### config.mk
export PLATFORM = ihp-sg13g2
export DESIGN_NAME = l2_line_responder
export DESIGN_NICKNAME = d
export VERILOG_FILES = /design/src/rtl/l2_line_responder.sv
export SDC_FILE = /design/constraint.sdc
export NUM_CORES = 1
export LEC_CHECK = 0
export ABC_AREA = 1
export ABC_CLOCK_PERIOD_IN_PS = 4550
export BUFFER_PORTS_ARGS = -buffer_cell sg13g2_buf_2
export CAP_MARGIN = 20
export CORE_MARGIN = 20
export CORE_UTILIZATION = 42
export CTS_CLUSTER_SIZE = 8
export DETAILED_ROUTE_END_ITERATION = 8
export GPL_TIMING_DRIVEN = 1
export PLACE_DENSITY = 0.72
export RECOVER_POWER = 50
export SYNTH_ARGS = -nofsm -noshare
export SYNTH_HDL_FRONTEND = slang
export SYNTH_SLANG_ARGS = --single-unit
### constraint.sdc
create_clock -name clock -period 4.55 [get_ports clock]
set_clock_uncertainty 0.05 [all_clocks]
set_input_delay 0.455 -clock clock [delete_from_list [all_inputs] [get_ports clock]]
set_output_delay 0.455 -clock clock [all_outputs]
set_load 0.005 [all_outputs]
### src/rtl/l2_line_responder.sv
// L2 responder: arbitrates per-thread L1 I-cache line requests and broadcasts returned lines.
// Define L2_PREFETCH_EN to let req_spec next-line prefetches take part as the lowest class.

package fgmt;
    typedef logic [31:0]  word;
    typedef logic [127:0] line;
    localparam int unsigned TID_bits = 2;
endpackage

module l2_line_responder #(
    parameter int unsigned NTHREADS = 4
) (
    input  logic                        clock,
    input  logic                        reset,
    input  logic [NTHREADS-1:0]         br_req,
    input  logic [NTHREADS-1:0]         req_refill,
    input  logic [NTHREADS-1:0]         req_spec,
    input  fgmt::word [NTHREADS-1:0]    req_addr,
    output logic                        mem_req,
    output fgmt::word                   mem_addr,
    input  logic                        mem_ready,
    input  logic                        mem_rsp_valid,
    input  fgmt::line                   mem_rsp_line,
    output fgmt::word                   l2addr,
    output logic [fgmt::TID_bits-1:0]   l2_tid,
    output fgmt::line                   l2_line,
    output logic                        l2_valid_rsp
);
    import fgmt::*;

    typedef logic [TID_bits-1:0] tid_t;
    typedef enum logic [1:0] {IDLE, ISSUE, WAIT, RESP} state_e;

    state_e state_q, state_d;
    tid_t   rr_q, rr_d;
    logic   mask_vld_q, mask_vld_d;
    tid_t   mask_tid_q, mask_tid_d;
    tid_t   tid_q, tid_d;
    logic   mem_req_q, mem_req_d;
    word    mem_addr_q, mem_addr_d;
    logic   l2_valid_q, l2_valid_d;
    word    l2addr_q, l2addr_d;
    tid_t   l2_tid_q, l2_tid_d;
    line    l2_line_q, l2_line_d;

    logic [NTHREADS-1:0] unmask, cls_v;
    logic                pick_found;
    tid_t                pick_tid, cand;
    int unsigned         idx;
    word                 base, tgt;
    logic                unused_inputs;

    // Low address nibble is always replaced by the line offset; req_spec is dead without prefetch.
    assign unused_inputs = ^{req_addr, req_spec};

`ifdef L2_PREFETCH_EN
    logic spec_cls;
`endif

    always_comb begin
        unmask = '1;
        if (mask_vld_q) unmask[mask_tid_q] = 1'b0;
`ifdef L2_PREFETCH_EN
        spec_cls = 1'b0;
`endif
        if (|(br_req & unmask))          cls_v = br_req & unmask;
        else if (|(req_refill & unmask)) cls_v = req_refill & unmask;
        else begin
`ifdef L2_PREFETCH_EN
            cls_v    = req_spec & unmask;
            spec_cls = 1'b1;
`else
            cls_v    = '0;
`endif
        end

        pick_found = 1'b0;
        pick_tid   = '0;
        idx        = 0;
        cand       = '0;
        for (int unsigned i = 0; i < NTHREADS; i++) begin
            idx = 32'(rr_q) + i;
            if (idx >= NTHREADS) idx = idx - NTHREADS;
            cand = tid_t'(idx);
            if (!pick_found && cls_v[cand]) begin
                pick_found = 1'b1;
                pick_tid   = cand;
            end
        end

        base = req_addr[pick_tid];
        tgt  = {base[31:4], 4'b0};
`ifdef L2_PREFETCH_EN
        if (spec_cls) tgt = {base[31:4] + 28'd1, 4'b0};
`endif
    end

    always_comb begin
        state_d    = state_q;
        rr_d       = rr_q;
        mask_vld_d = mask_vld_q;
        mask_tid_d = mask_tid_q;
        tid_d      = tid_q;
        mem_req_d  = mem_req_q;
        mem_addr_d = mem_addr_q;
        l2_valid_d = 1'b0;
        l2addr_d   = l2addr_q;
        l2_tid_d   = l2_tid_q;
        l2_line_d  = l2_line_q;
        case (state_q)
            IDLE: begin
                mask_vld_d = 1'b0;
                if (pick_found) begin
                    state_d    = ISSUE;
                    tid_d      = pick_tid;
                    rr_d       = (32'(pick_tid) == NTHREADS - 1) ? '0 : pick_tid + tid_t'(1);
                    mem_req_d  = 1'b1;
                    mem_addr_d = tgt;
                end
            end
            ISSUE: begin
                if (mem_ready) begin
                    mem_req_d = 1'b0;
                    state_d   = WAIT;
                end
            end
            WAIT: begin
                if (mem_rsp_valid) begin
                    state_d    = RESP;
                    l2_valid_d = 1'b1;
                    l2addr_d   = mem_addr_q;
                    l2_tid_d   = tid_q;
                    l2_line_d  = mem_rsp_line;
                end
            end
            RESP: begin
                // Requester's level is still high this cycle; hide it from the next arbitration.
                state_d    = IDLE;
                mask_vld_d = 1'b1;
                mask_tid_d = tid_q;
            end
            default: state_d = IDLE;
        endcase
    end

    always_ff @(posedge clock) begin
        if (reset) begin
            state_q    <= IDLE;
            rr_q       <= '0;
            mask_vld_q <= 1'b0;
            mask_tid_q <= '0;
            tid_q      <= '0;
            mem_req_q  <= 1'b0;
            mem_addr_q <= '0;
            l2_valid_q <= 1'b0;
            l2addr_q   <= '0;
            l2_tid_q   <= '0;
            l2_line_q  <= '0;
        end else begin
            state_q    <= state_d;
            rr_q       <= rr_d;
            mask_vld_q <= mask_vld_d;
            mask_tid_q <= mask_tid_d;
            tid_q      <= tid_d;
            mem_req_q  <= mem_req_d;
            mem_addr_q <= mem_addr_d;
            l2_valid_q <= l2_valid_d;
            l2addr_q   <= l2addr_d;
            l2_tid_q   <= l2_tid_d;
            l2_line_q  <= l2_line_d;
        end
    end

    assign mem_req      = mem_req_q;
    assign mem_addr     = mem_addr_q;
    assign l2_valid_rsp = l2_valid_q;
    assign l2addr       = l2addr_q;
    assign l2_tid       = l2_tid_q;
    assign l2_line      = l2_line_q;

endmodule

======== Word level (Yosys, flattened, before mapping) ========
Index checks and enable logic that the tools add are counted.
operators by class
  $add $sub $neg .......................... 8
  $lt $le $gt $ge ......................... 11
  equality and inequality tests ........... 7
  mux-type cells .......................... 37
  bitwise logic cells ..................... 4
  reduce and logical (&&, ||, !) cells .... 17
operator list
  kind                 count
  $bmux 32 s2          1
  $mux 32              1
  $mux 2               12
  $lt 2x3->1 const B   6
  $mux 1               12
  $mux 4               3
  $ge 3x3->1 const B   3
  $and 4x4->4          2
  $bmux 1 s2           4
  $pmux 2 s4           1
  $reduce_or 4->1      2
  $sub 2x1->2 const B  4
  $add 2x2->3 const B  2
  $eq 2x2->1 const B   3
  $ne 2x2->1 const B   3
  $reduce_and 3->1     2
  $logic_and 1x1->1    4
  $not 4->4            1
  $pmux 1 s2           2
  $reduce_and 2->1     2
  $reduce_bool 2->1    2
  $add 2x1->3 const B  1
  $ge 2x3->1 const B   1
  $logic_not 1->1      3
  7 further kinds      7
storage, ports and cells
  bits in registers ....................... 197
  input port bits ......................... 272
  word-level logic and storage cells ...... 95

======== Longest topological paths before layout ========
Gate-level depths: netlist (run 1).
  depth in word-level cells ............... 24
  gate-level depth with buffers ........... 21
  depth with buffers taken out ............ 19

======== Worst setup path before layout (run 1) ========
OpenSTA, ideal clock, no wires.
  path type ............................... in2reg
  start point ............................. in br_req[3]
  end point ............................... reg mem_addr_q[10], in the netlist mem_addr[10]
  setup time .............................. 0.119 ns
  arrival ................................. 1.588 ns
  data required time ...................... 4.381 ns
  slack ................................... 2.793 ns
  cell stages on the path ................. 18
  buffers on the path ..................... 3
  cell sequence ........................... nand2_2 > nand2_2 > nor2_2 > nand2_2 > nand3_1 > nand2_1 > nor2b_2 > nor2_1 > nand2_1 > nand3_1 > nand2_2 > buf_8 > buf_16 > buf_16 > nand2_1 > nand3_1 > nand2_1 > nor2b_2
between the ends
  longest elaborated chain between the ends .. 17
  elaborated cells on any way between the ends .. 28
  those cells by class .................... mux (19); bitwise (1); reduce/logical (8)
RTL lines
  item                           RTL line  source
  from (decl)                    15        input logic [NTHREADS-1:0] br_req,
  $and 4x4->4 *                  66        if (|(br_req & unmask)) cls_v = br_req & unmask;
  $reduce_or 4->1                66
  $mux 4 *                       66
  $bmux 1 s2                     85        if (!pick_found && cls_v[cand]) begin
  $mux 1 (implied by the code)   85
  $mux 1                         85
  $logic_not 1->1                85
  $logic_and 1x1->1              85
  $mux 1                         85
  $logic_not 1->1                85
  $logic_and 1x1->1              85
  $mux 1                         85
  $logic_not 1->1                85
  $logic_and 1x1->1              85
  $mux 2                         85
  $bmux 32 s2                    91        base = req_addr[pick_tid];
  $mux 32 (implied by the code)  91
  to (signal assigned)           166       mem_addr_q <= mem_addr_d;
  to (decl)                      40        word mem_addr_q, mem_addr_d;
Every way passes the cells marked *; elsewhere a longest branch is shown, timed or not. The select of a mux whose other input is x is not followed.
A chain may end at the register's enable or synchronous reset.

======== Worst setup path in the final report (run 1) ========
  start point ............................. reg mask_vld_q
  end point ............................... reg mem_addr_q[25], in the netlist mem_addr[25]
between the ends
  longest elaborated chain between the ends .. 19
  elaborated cells on any way between the ends .. 32
  those cells by class .................... mux (21); bitwise (2); reduce/logical (9)
RTL lines
  item                           RTL line  source
  from (decl)                    36        logic mask_vld_q, mask_vld_d;
  from (signal assigned)         162       mask_vld_q <= mask_vld_d;
  $mux 4 *                       62        if (mask_vld_q) unmask[mask_tid_q] = 1'b0;
  $and 4x4->4                    67        else if (|(req_refill & unmask)) cls_v = req_refill & unmask;
  $reduce_or 4->1                67
  $mux 4                         67
  $mux 4 *                       66
  $bmux 1 s2                     85
  $mux 1 (implied by the code)   85
  $mux 1                         85
  (+3 left out)                  n/a
  $logic_not 1->1                85
  $logic_and 1x1->1              85
  $mux 1                         85
  $logic_not 1->1                85
  $logic_and 1x1->1              85
  $mux 2                         85
  $bmux 32 s2                    91
  $mux 32 (implied by the code)  91
Marks and branches as above.

==> results of run 1 <==
final timing paths:
check | startpoint | to | slack [ps] | depth (start not counted)
worst max-delay path | mask_vld_q | mem_addr[25] | 2230 | 20
worst min-delay path | l2_line[113] | l2_line[113] | 230 | 2
worst max register to register | mask_vld_q | mem_addr[25] | 2230 | 20
worst min register to register | l2_line[113] | l2_line[113] | 230 | 2
layer usage:
metal   wire length [microns]  up-vias
Metal5                     48        -
Metal1                      -     5103
Metal4                    907        2
Metal3                  23180      139
Metal2                  23480     4370
worst register-to-register path, stage by stage, from the launching register on:
cell	delay, ps
dfrbpq_1	220
nand3_1	160
nand2_2	80
nand2_2	60
nor2_2	120
nand2_2	90
nand3_1	70
nand2_1	60
nand2_1	50
nand2_2	80
nand2_1	40
nand3_1	210
nand2_2	210
inv_8	60
buf_1	150
buf_1	130
buf_1	140
nand2_1	60
nand3_1	90
nand2_1	50
nor2b_1	30
cell families after synthesis:
group / synth area share [%]
compound gates: 18.42
xor+xnor: 0.1647
simple gates: 15.51
flops: 54.74
buf+inv: 11.08
other cells: 0.08233
cells in the final DEF, fill, tap and decap left out:
| master | instances |
|---|---|
| nand2_2 | 25 |
| inv_4 | 3 |
| buf_8 | 33 |
| buf_16 | 16 |
| nor2b_1 | 9 |
| nand2_1 | 105 |
| dfrbpq_1 | 197 |
| tielo | 8 |
| and2_1 | 4 |
| nand2b_1 | 11 |
| inv_1 | 182 |
| o21ai_1 | 174 |
| a21oi_1 | 184 |
| buf_1 | 306 |
| inv_2 | 1 |
| nor3_1 | 3 |
| nand3_1 | 93 |
| tiehi | 197 |
| xnor2_1 | 2 |
| nor2b_2 | 2 |
| inv_8 | 1 |
| nor3_2 | 9 |
| nor2_2 | 9 |
| nor2_1 | 47 |
| buf_2 | 250 |
stage by stage:
step	instance area, sq um	worst slack (ps)	total power, mW	util, %	std cells
finish	24190	2230	5.463	59.05	1871
global route	24190	1964	5.723	59.05	1871
CTS	24530	2238	5.509	59.89	1871
detailed placement	23000	2137	3.927	56.15	1817
global placement	23000	2161	3.895	56.15	1817
floorplan	19100	2793	3.640	-	1351
state kept, by name, indices dropped and copies added, names as in the netlist:
signal,cells
l2_line,128
l2addr,28
mem_addr,28
l2_tid,2
mask_tid_q,2
rr_q,2
state_q,2
tid_q,2
l2_valid_rsp,1
mask_vld_q,1
mem_req,1
area by class of cell:
class,count,area [sq um],share of cell area (%)
multi-input cells,677,6011,24.85
flip-flops and latches,197,9651,39.89
clock buffers,49,1504,6.218
repair buffers,556,4489,18.56
inverters,182,1022,4.223
clock inverters,5,27.22,0.1125
tie cells,205,1488,6.150
power breakdown:
group          total (mW)  internal (mW)  switching [mW]
registers            2.68           2.59          0.0844
clock network        1.57           1.05           0.527
logic                1.21          0.439           0.770
==> run metrics, run 1 <==
GP Congestion 0.6526; DR vias 9614; Crit path max-delay family simple AND/OR/NAND/NOR gates; Commonest cells post-synth dfrbpq_1 (197), a21oi_1 (184), inv_1 (177); Metal2 Usage GRT 23.38%; tap cell count 0; Post-DP HPWL 40250 microns; CP Data Required Time 4750 ps; nets@finish 2140; I/O pin cnt 468; worst-path cell chain nand3_1 -> nand2_2 -> nand2_2 -> nor2_2 -> nand2_2 -> nand3_1 -> nand2_1 -> nand2_1 -> nand2_2 -> nand2_1 -> nand3_1 -> nand2_2 -> inv_8 -> buf_1 -> buf_1 -> buf_1 -> nand2_1 -> nand3_1 -> nand2_1 -> nor2b_1; global-route wire length before repair 71090 microns; synth unique cells 26; 1st-iter DRT viols 395; CP Launch Type flop; H-tree Lvls 5; Worst Hold Class flop to flop; Die W 244.9 microns; hold slack 231.9 ps; initial antenna violation count 0; ys flop type dfrbpq_1; pins over their fanout limit 1; Detailed Routing Iterations Pass 1 5; ratio of final minimum period to clock period 50.99%; Worst Path Buf+Inv 4; Initial Util 43.04%; Crit Path Class flop to flop; Cell Pwr Density 225.8 nW/um^2; Slowest cell on crit path dfrbpq_1; minimum clock period 2320 ps; Seq cells post-synth 197; routing usage on Metal3 18.45%; clock slew at reported path FFs 30 ps; TritonCTS Buffers 49; status complete, but fails checks; setup TNS 0 ps; die area 59970 sq um; setup violators final 0; Max VDD drop 0.003634 V; Metal4 usage 0.05781%; failing checks fanout limit; share of cells above drive strength 1 18.65%; Routed WL per cell 25.45 microns; top area cells in the synthesized netlist dfrbpq_1 (55%), a21oi_1 (9.5%), o21ai_1 (9.0%), inv_1 (5.5%), nand3_1 (4.8%); Vias/cell 5.138; total core area 40970 sq um; GRT Total Usage 10.36%; Area Overhead vs Synth 37.21%; vias in the first global route 10025; Final Max Tran Viols 0; Synth Area per Inst 15.36 sq um; ANT cells 0; Clock Path Buffers 3; setup bufs post-CTS 0; crit-path max FO 8; max_cap viols 0; mapped cell area 17630 sq um; RSZ-0062 raised after global routing false; PortBufs 439; Row Count 53; final WL 47610 microns; Mapped Cells 1148; CTS Hold Bufs 0; Syn. warnings 1; DRC Markers 0; CTS Sinks 197; Largest stage delay, worst path 220 ps; most numerous cell in the Yosys netlist dfrbpq_1; critical path data arrival time 2520 ps; clock latency on the worst-skew pair 370 ps; Root Buffer buf_8; largest net degree at the start of global routing 17; Gates resized, CTS repair 0; Fill cells 2372; share of the synthesized area in the top cell type 54.74%; Die Height 244.9 microns; Synth area leader dfrbpq_1; Static Leak 1160 nW; total grt overflow 0; final hold viol count 0; Slew headroom 87.52%; Critical Path End Type flop; Post-DRT Antenna Nets 0; Seq/Total Area, Yosys 54.74%; FMAX 431.0 MHz; CTS tree done; gr busiest metal Metal2; Least-Margin Pin Slew 313.0 ps
No activity file was read; power rests on OpenSTA's default activity.
==> run 2: changes to the inputs <==
- ABC_AREA: 1 -> 0
- ABC_CLOCK_PERIOD_IN_PS: 4550 -> 2050
- PLACE_DENSITY: 0.72 -> 0.75
- clock period: 4.55 -> 2.05 ns (I/O delays scaled with it)
==> run 2 against run 1 <==
The flow still finishes with violations (fanout limit); hold slack got worse by 120 ps; area after synthesis decreased by 1.7%; total power increased by 91%; combinational power increased by 14%; critical path depth decreased by 9; utilization increased by 5.3 points; clock-buffer cell count unchanged.
==> run metrics, run 2 <==
CP Launch Type flop; PortBufs 439; hold slack 107.0 ps; Mapped Cells 966; clock latency on the worst-skew pair 360 ps; P_sw 1.924 mW; synth unique cells 37; main combinational cell family by area after synthesis simple AND/OR/NAND/NOR gates; post-synthesis mux area share 6.262%; Static Leak 1096 nW; share of cells above drive strength 1 21.03%; initial antenna violation count 0; Initial Util 42.69%; most numerous cell in the Yosys netlist nand2_1; max reg flops 128; Die Height 243.1 microns; sw frac 18.43%; Fill cells 2009; GRT Total Usage 11.21%; CTS Sinks 197; total grt overflow 0; commonest non-fill, non-tap cell in the layout nand2_1; Syn. warnings 1; clock slew at reported path FFs 30 ps; GP Congestion 0.6053; failing checks fanout limit; final hold viol count 0; Post-DP HPWL 39280 microns; final non-filler cell total 1831; Area Overhead vs Synth 50.71%; Seq/Total Area, Yosys 55.70%; global-route wire length before repair 75230 microns; Clock Power Share 33.8%; Clock Path Buffers 3; setup TNS 0 ps; Placed Area 22790 sq um; Worst Hold Class input pin to flop; most frequent cells in the layout nand2_1 (351), buf_1 (298), buf_2 (260), tiehi (197), dfrbpq_1 (195); Commonest cells post-synth nand2_1 (351), dfrbpq_1 (197), a21oi_1 (170); largest net degree at the start of global routing 17; Reg power frac 53.0%; Post-DRT Antenna Nets 0; Die W 243.1 microns; 1st-iter DRT viols 616; compound-cell area share of the yosys netlist 12.49%; Inst Count DP 1646; critical path data arrival time 2100 ps; H-tree Lvls 5; FMAX 525.0 MHz; setup violators final 0; vias in the first global route 9865; Least-Margin Pin Slew 321.4 ps; Root Buffer buf_8; RSZ-0062 raised after global routing false; final WL 51890 microns; share of the synthesized area in the top cell type 55.70%; die area 59100 sq um; Vias/cell 5.298; ratio of final minimum period to clock period 92.92%; combinational power share 13.2%; XOR/XNOR share of the synthesized area 0.08378%; top area cells in the synthesized netlist dfrbpq_1 (56%), nand2_1 (15%), a21oi_1 (8.9%), mux4_1 (6.2%), buf_1 (2.7%); CP Data Required Time 2240 ps; Routed WL per cell 28.34 microns; Metal4 usage 0.6883%; I/O pin cnt 468; ys flop type dfrbpq_1; Synth area leader dfrbpq_1; DRC Markers 0; ANT cells 0; Metal2 Usage GRT 29.30%; CTS tree done; Cell Pwr Density 399.8 nW/um^2; total core area 40580 sq um; tap cell count 0; status complete, but fails checks; Critical Path End Type flop; Int Power 8.513 mW; Row Count 53; Slew headroom 87.18%; gr busiest metal Metal2; simple-gate area share of the yosys netlist 19.09%; Final Max Tran Viols 0; mapped cell area 17330 sq um; pins over their fanout limit 1; Crit Path Class flop to flop; DR vias 9701; Max VDD drop 0.02054 V; Tot Pwr 10.44 mW; Final Cell Area 26110 sq um; routing usage on Metal3 16.33%; TritonCTS Buffers 49; Detailed Routing Iterations Pass 1 4; nets@finish 2100; Synth Area per Inst 17.94 sq um; max_cap viols 0; Seq cells post-synth 197; minimum clock period 1905 ps; crit-path max FO 8
==> run 2: cell types whose count changed in the layout (fill, tap and decap cells not counted), moves of 29 or more <==
cell	change
nor2_1	-33
inv_1	-170
nand3_1	-88
o21ai_1	-167
nand2_1	+246
a21oi_2	+29
dlygate4sd3_1	+129
==> run 2: final timing paths <==
kind / depth (start not counted) / startpoint / slack, ps / endpoint
setup / recovery: 11 / mask_tid_q[0] / 150 / mem_addr[31]
hold / removal: 3 / reset / 110 / l2_line[51]
setup reg to reg: 11 / mask_tid_q[0] / 150 / mem_addr[31]
hold reg to reg: 2 / l2_line[3] / 240 / l2_line[3]
==> run 2: per-layer routing <==
metal / routed length [microns] / part of all wire, %
Metal2: 28440 / 55
Metal3: 21110 / 41
Metal4: 2348 / 4.5
Metal5: 0 / 0
==> run 2: final cells by class <==
| class | instances | area, sq um | share of cell area, % |
|---|---|---|---|
| Clock inverter | 5 | 27.22 | 0.1042 |
| Inverter | 7 | 38.10 | 0.1459 |
| Clock buffer | 49 | 1504 | 5.761 |
| Tie cell | 205 | 1488 | 5.698 |
| Multi-Input combinational cell | 671 | 6572 | 25.17 |
| Timing Repair Buffer | 697 | 6828 | 26.15 |
| Sequential cell | 197 | 9654 | 36.97 |
==> run 2: worst max-delay path, cell delays in order (launching register included) <==
cell	delay (ps)
dfrbpq_2	220
mux2_1	170
nor3_1	90
or3_1	160
a21oi_1	110
a221oi_1	180
nand3_1	160
buf_8	130
buf_2	140
mux4_1	240
nand2_2	60
a21oi_2	60
==> run 2: timing repair <==
item                                    CTS  global route
endpoints found under the setup margin    0            22
resized for setup                         0             3
hold buffers                            129             0
endpoints found under the hold margin   129             0
setup buffers                             0             2
==> run 2: through the flow <==
step	worst slack (ps)	utilization (%)
after floorplan	368.0	-
after global placement	85.65	56.16
after detailed placement	63.75	56.16
after CTS	47.01	65.13
after global routing	30.26	64.34
final	145.2	64.34
==> run 2: logic make-up (layout without fill, tap and decap cells) <==
kind of cell    Yosys count  count (layout)
simple gates            425             425
buf+inv                  96             758
mux                      29              29
flops                   197             197
xor+xnor                  1               1
compound gates          216             216
other cells               2             205
==> run 2: power by group through the flow <==
| stage | combinational [mW] | sequential (mW) | clock, mW |
|---|---|---|---|
| final | 1.38 | 5.53 | 3.52 |
| after global routing | 1.48 | 5.54 | 3.74 |
| after CTS | 1.39 | 5.53 | 3.58 |
| after detailed placement | 1.23 | 5.58 | 0 |
| after global placement | 1.21 | 5.58 | 0 |
| after floorplan | 0.842 | 5.55 | 0 |
==> run 3: changes to the inputs <==
- CORE_ASPECT_RATIO: not set -> 1.2
==> run 3 against run 2 <==
The run still ends with fanout limit unresolved; total power increased by 0.41%; cell count decreased by 0.33%; hold slack improved by 9.7 ps; worst setup slack got worse by 36 ps; non-clock buffer count decreased by 6; cell area increased by 0.27%; critical path depth increased by 1; sequential cell count unchanged; sequential power about the same; utilization increased by 0.28 points; via count increased by 0.52%; fmax decreased by 1.8%; critical endpoint is now mem_addr[21].
==> run metrics, run 3 (synthesized netlist as in run 2, its figures left out) <==
worst setup path start mask_tid_q[0]; worst r2r path cells 12; final hold viol count 0; GP Congestion 0.6068; critical path data arrival time 2130 ps; H-tree Lvls 5; Post-DP HPWL 39120 microns; Area Overhead vs Synth 51.12%; max_cap viols 0; Static Leak 1095 nW; ratio of final minimum period to clock period 94.66%; Max VDD drop 0.01107 V; 1st-iter DRT viols 574; Largest stage delay, worst path 250 ps; setup TNS 0 ps; r2r endpoint mem_addr[21]; TritonCTS Buffers 49; share of cells above drive strength 1 21.92%; Die Height 262.5 microns; global-route wire length before repair 76110 microns; total core area 40520 sq um; clock slew at reported path FFs 30 ps; Post-DRT Antenna Nets 0; Least-Margin Pin Slew 532.3 ps; Fill cells 1978; Crit Reg-Reg Startpoint mask_tid_q[0]; setup slack, reg-to-reg 110 ps; Detailed Routing Iterations Pass 1 5; total grt overflow 0; Crit Path Class flop to flop; Clock Path Buffers 3; most frequent CP cell a21oi_2; initial antenna violation count 0; worst-path cell chain nor2b_1 -> a21o_1 -> and3_2 -> a21oi_2 -> a221oi_1 -> nand3_1 -> buf_2 -> buf_8 -> buf_4 -> mux4_1 -> nand2_2 -> a21oi_2; CTS Sinks 197; Placed Area 22850 sq um; Vias/cell 5.343; CTS tree done; largest net degree at the start of global routing 17; tap cell count 0; Tot Pwr 10.48 mW; GRT Total Usage 11.43%; pins over their fanout limit 1; I/O pin cnt 468; Root Buffer buf_8; crit-path max FO 8; Die W 225.4 microns; CP Launch Type flop; Slowest cell on crit path mux4_1; DR vias 9751; Final Cell Area 26180 sq um; FMAX 515.3 MHz; DP Worst Slack 62.09 ps; final WL 52270 microns; setup violators final 0; clock latency on the worst-skew pair 370 ps; Critical Path End Type flop; failing checks fanout limit; Initial Util 42.76%; minimum clock period 1940 ps; die area 59170 sq um; most frequent cells in the layout nand2_1 (351), buf_1 (277), buf_2 (269), tiehi (197), dfrbpq_1 (195); PortBufs 439; Row Count 58; max reg flops 128; worst setup margin 109.6 ps; vias in the first global route 9765; Worst Hold Class input pin to flop; Slew headroom 78.77%; Cell Pwr Density 400.3 nW/um^2; nets@finish 2094; status complete, but fails checks; Routed WL per cell 28.64 microns; CP endpoint mem_addr[21]; commonest non-fill, non-tap cell in the layout nand2_1; DRC Markers 0; ANT cells 0; CP Data Required Time 2240 ps; Final Max Tran Viols 0
-- run 3: cell count changes in the layout (fill, tap and decap cells not counted), sizes merged --
| cell | delta |
|---|---|
| buf | -6 |
-- run 3: what timing repair did --
item / CTS / global route
hold buffers: 129 / 0
setup buffers: 0 / 3
setup endpoints to repair: 0 / 23
hold endpoints to repair: 129 / 0
resized for setup: 0 / 3
-- run 3: layer usage --
layer	track usage [%]	vias up	routed length, microns
Metal5	0	-	0
Metal3	16.47	365	21390
Metal1	-	4903	-
Metal2	30.41	4483	28100
Metal4	0.4667	0	2780
-- run 3: through the flow --
step           hold slack [ps]  utilization, %  cells
4_1_cts                  113.3           65.39   1822
3_5_place_dp             236.1           56.41   1639
5_1_grt                  99.11           64.62   1825
6_report                 116.6           64.62   1825
2_1_floorplan            233.9               -   1169
3_3_place_gp             234.2           56.39   1638
-- run 3: area by class of cell --
type	count	area (sq um)	area share, %
flip-flops and latches	197	9654	36.87
repair buffers	691	6898	26.35
multi-input cells	671	6572	25.10
clock buffers	49	1504	5.745
tie cells	205	1488	5.683
inverters	7	38.10	0.1455
clock inverters	5	27.22	0.1040
-- run 3: worst min path at each step --
stage | startpoint | slack, ps | endpoint | depth (start not counted)
finish | reset | 120 | l2_line[36] | 3
global route | reset | 100 | l2_line[56] | 3
CTS | reset | 110 | l2_line[36] | 3
detailed placement | l2_line[36] | 240 | l2_line[36] | 2
global placement | l2_line[86] | 230 | l2_line[86] | 2
floorplan | tid_q[1] | 230 | l2_tid[1] | 2
-- run 3: report_power, final --
part           total [mW]  internal, mW  switching, mW
Combinational        1.40         0.777          0.625
Sequential           5.53          5.44         0.0931
Clock                3.55          2.32           1.22
-- run 3: critical path, delay by kind of cell, from the launching register on --
family	cells	cell delay [ps]
multiplexers	1	250
AND/OR/NAND/NOR	4	480
buffers and inverters	3	320
AO/OA/AOI/OAI	4	480
flip-flops	1	230
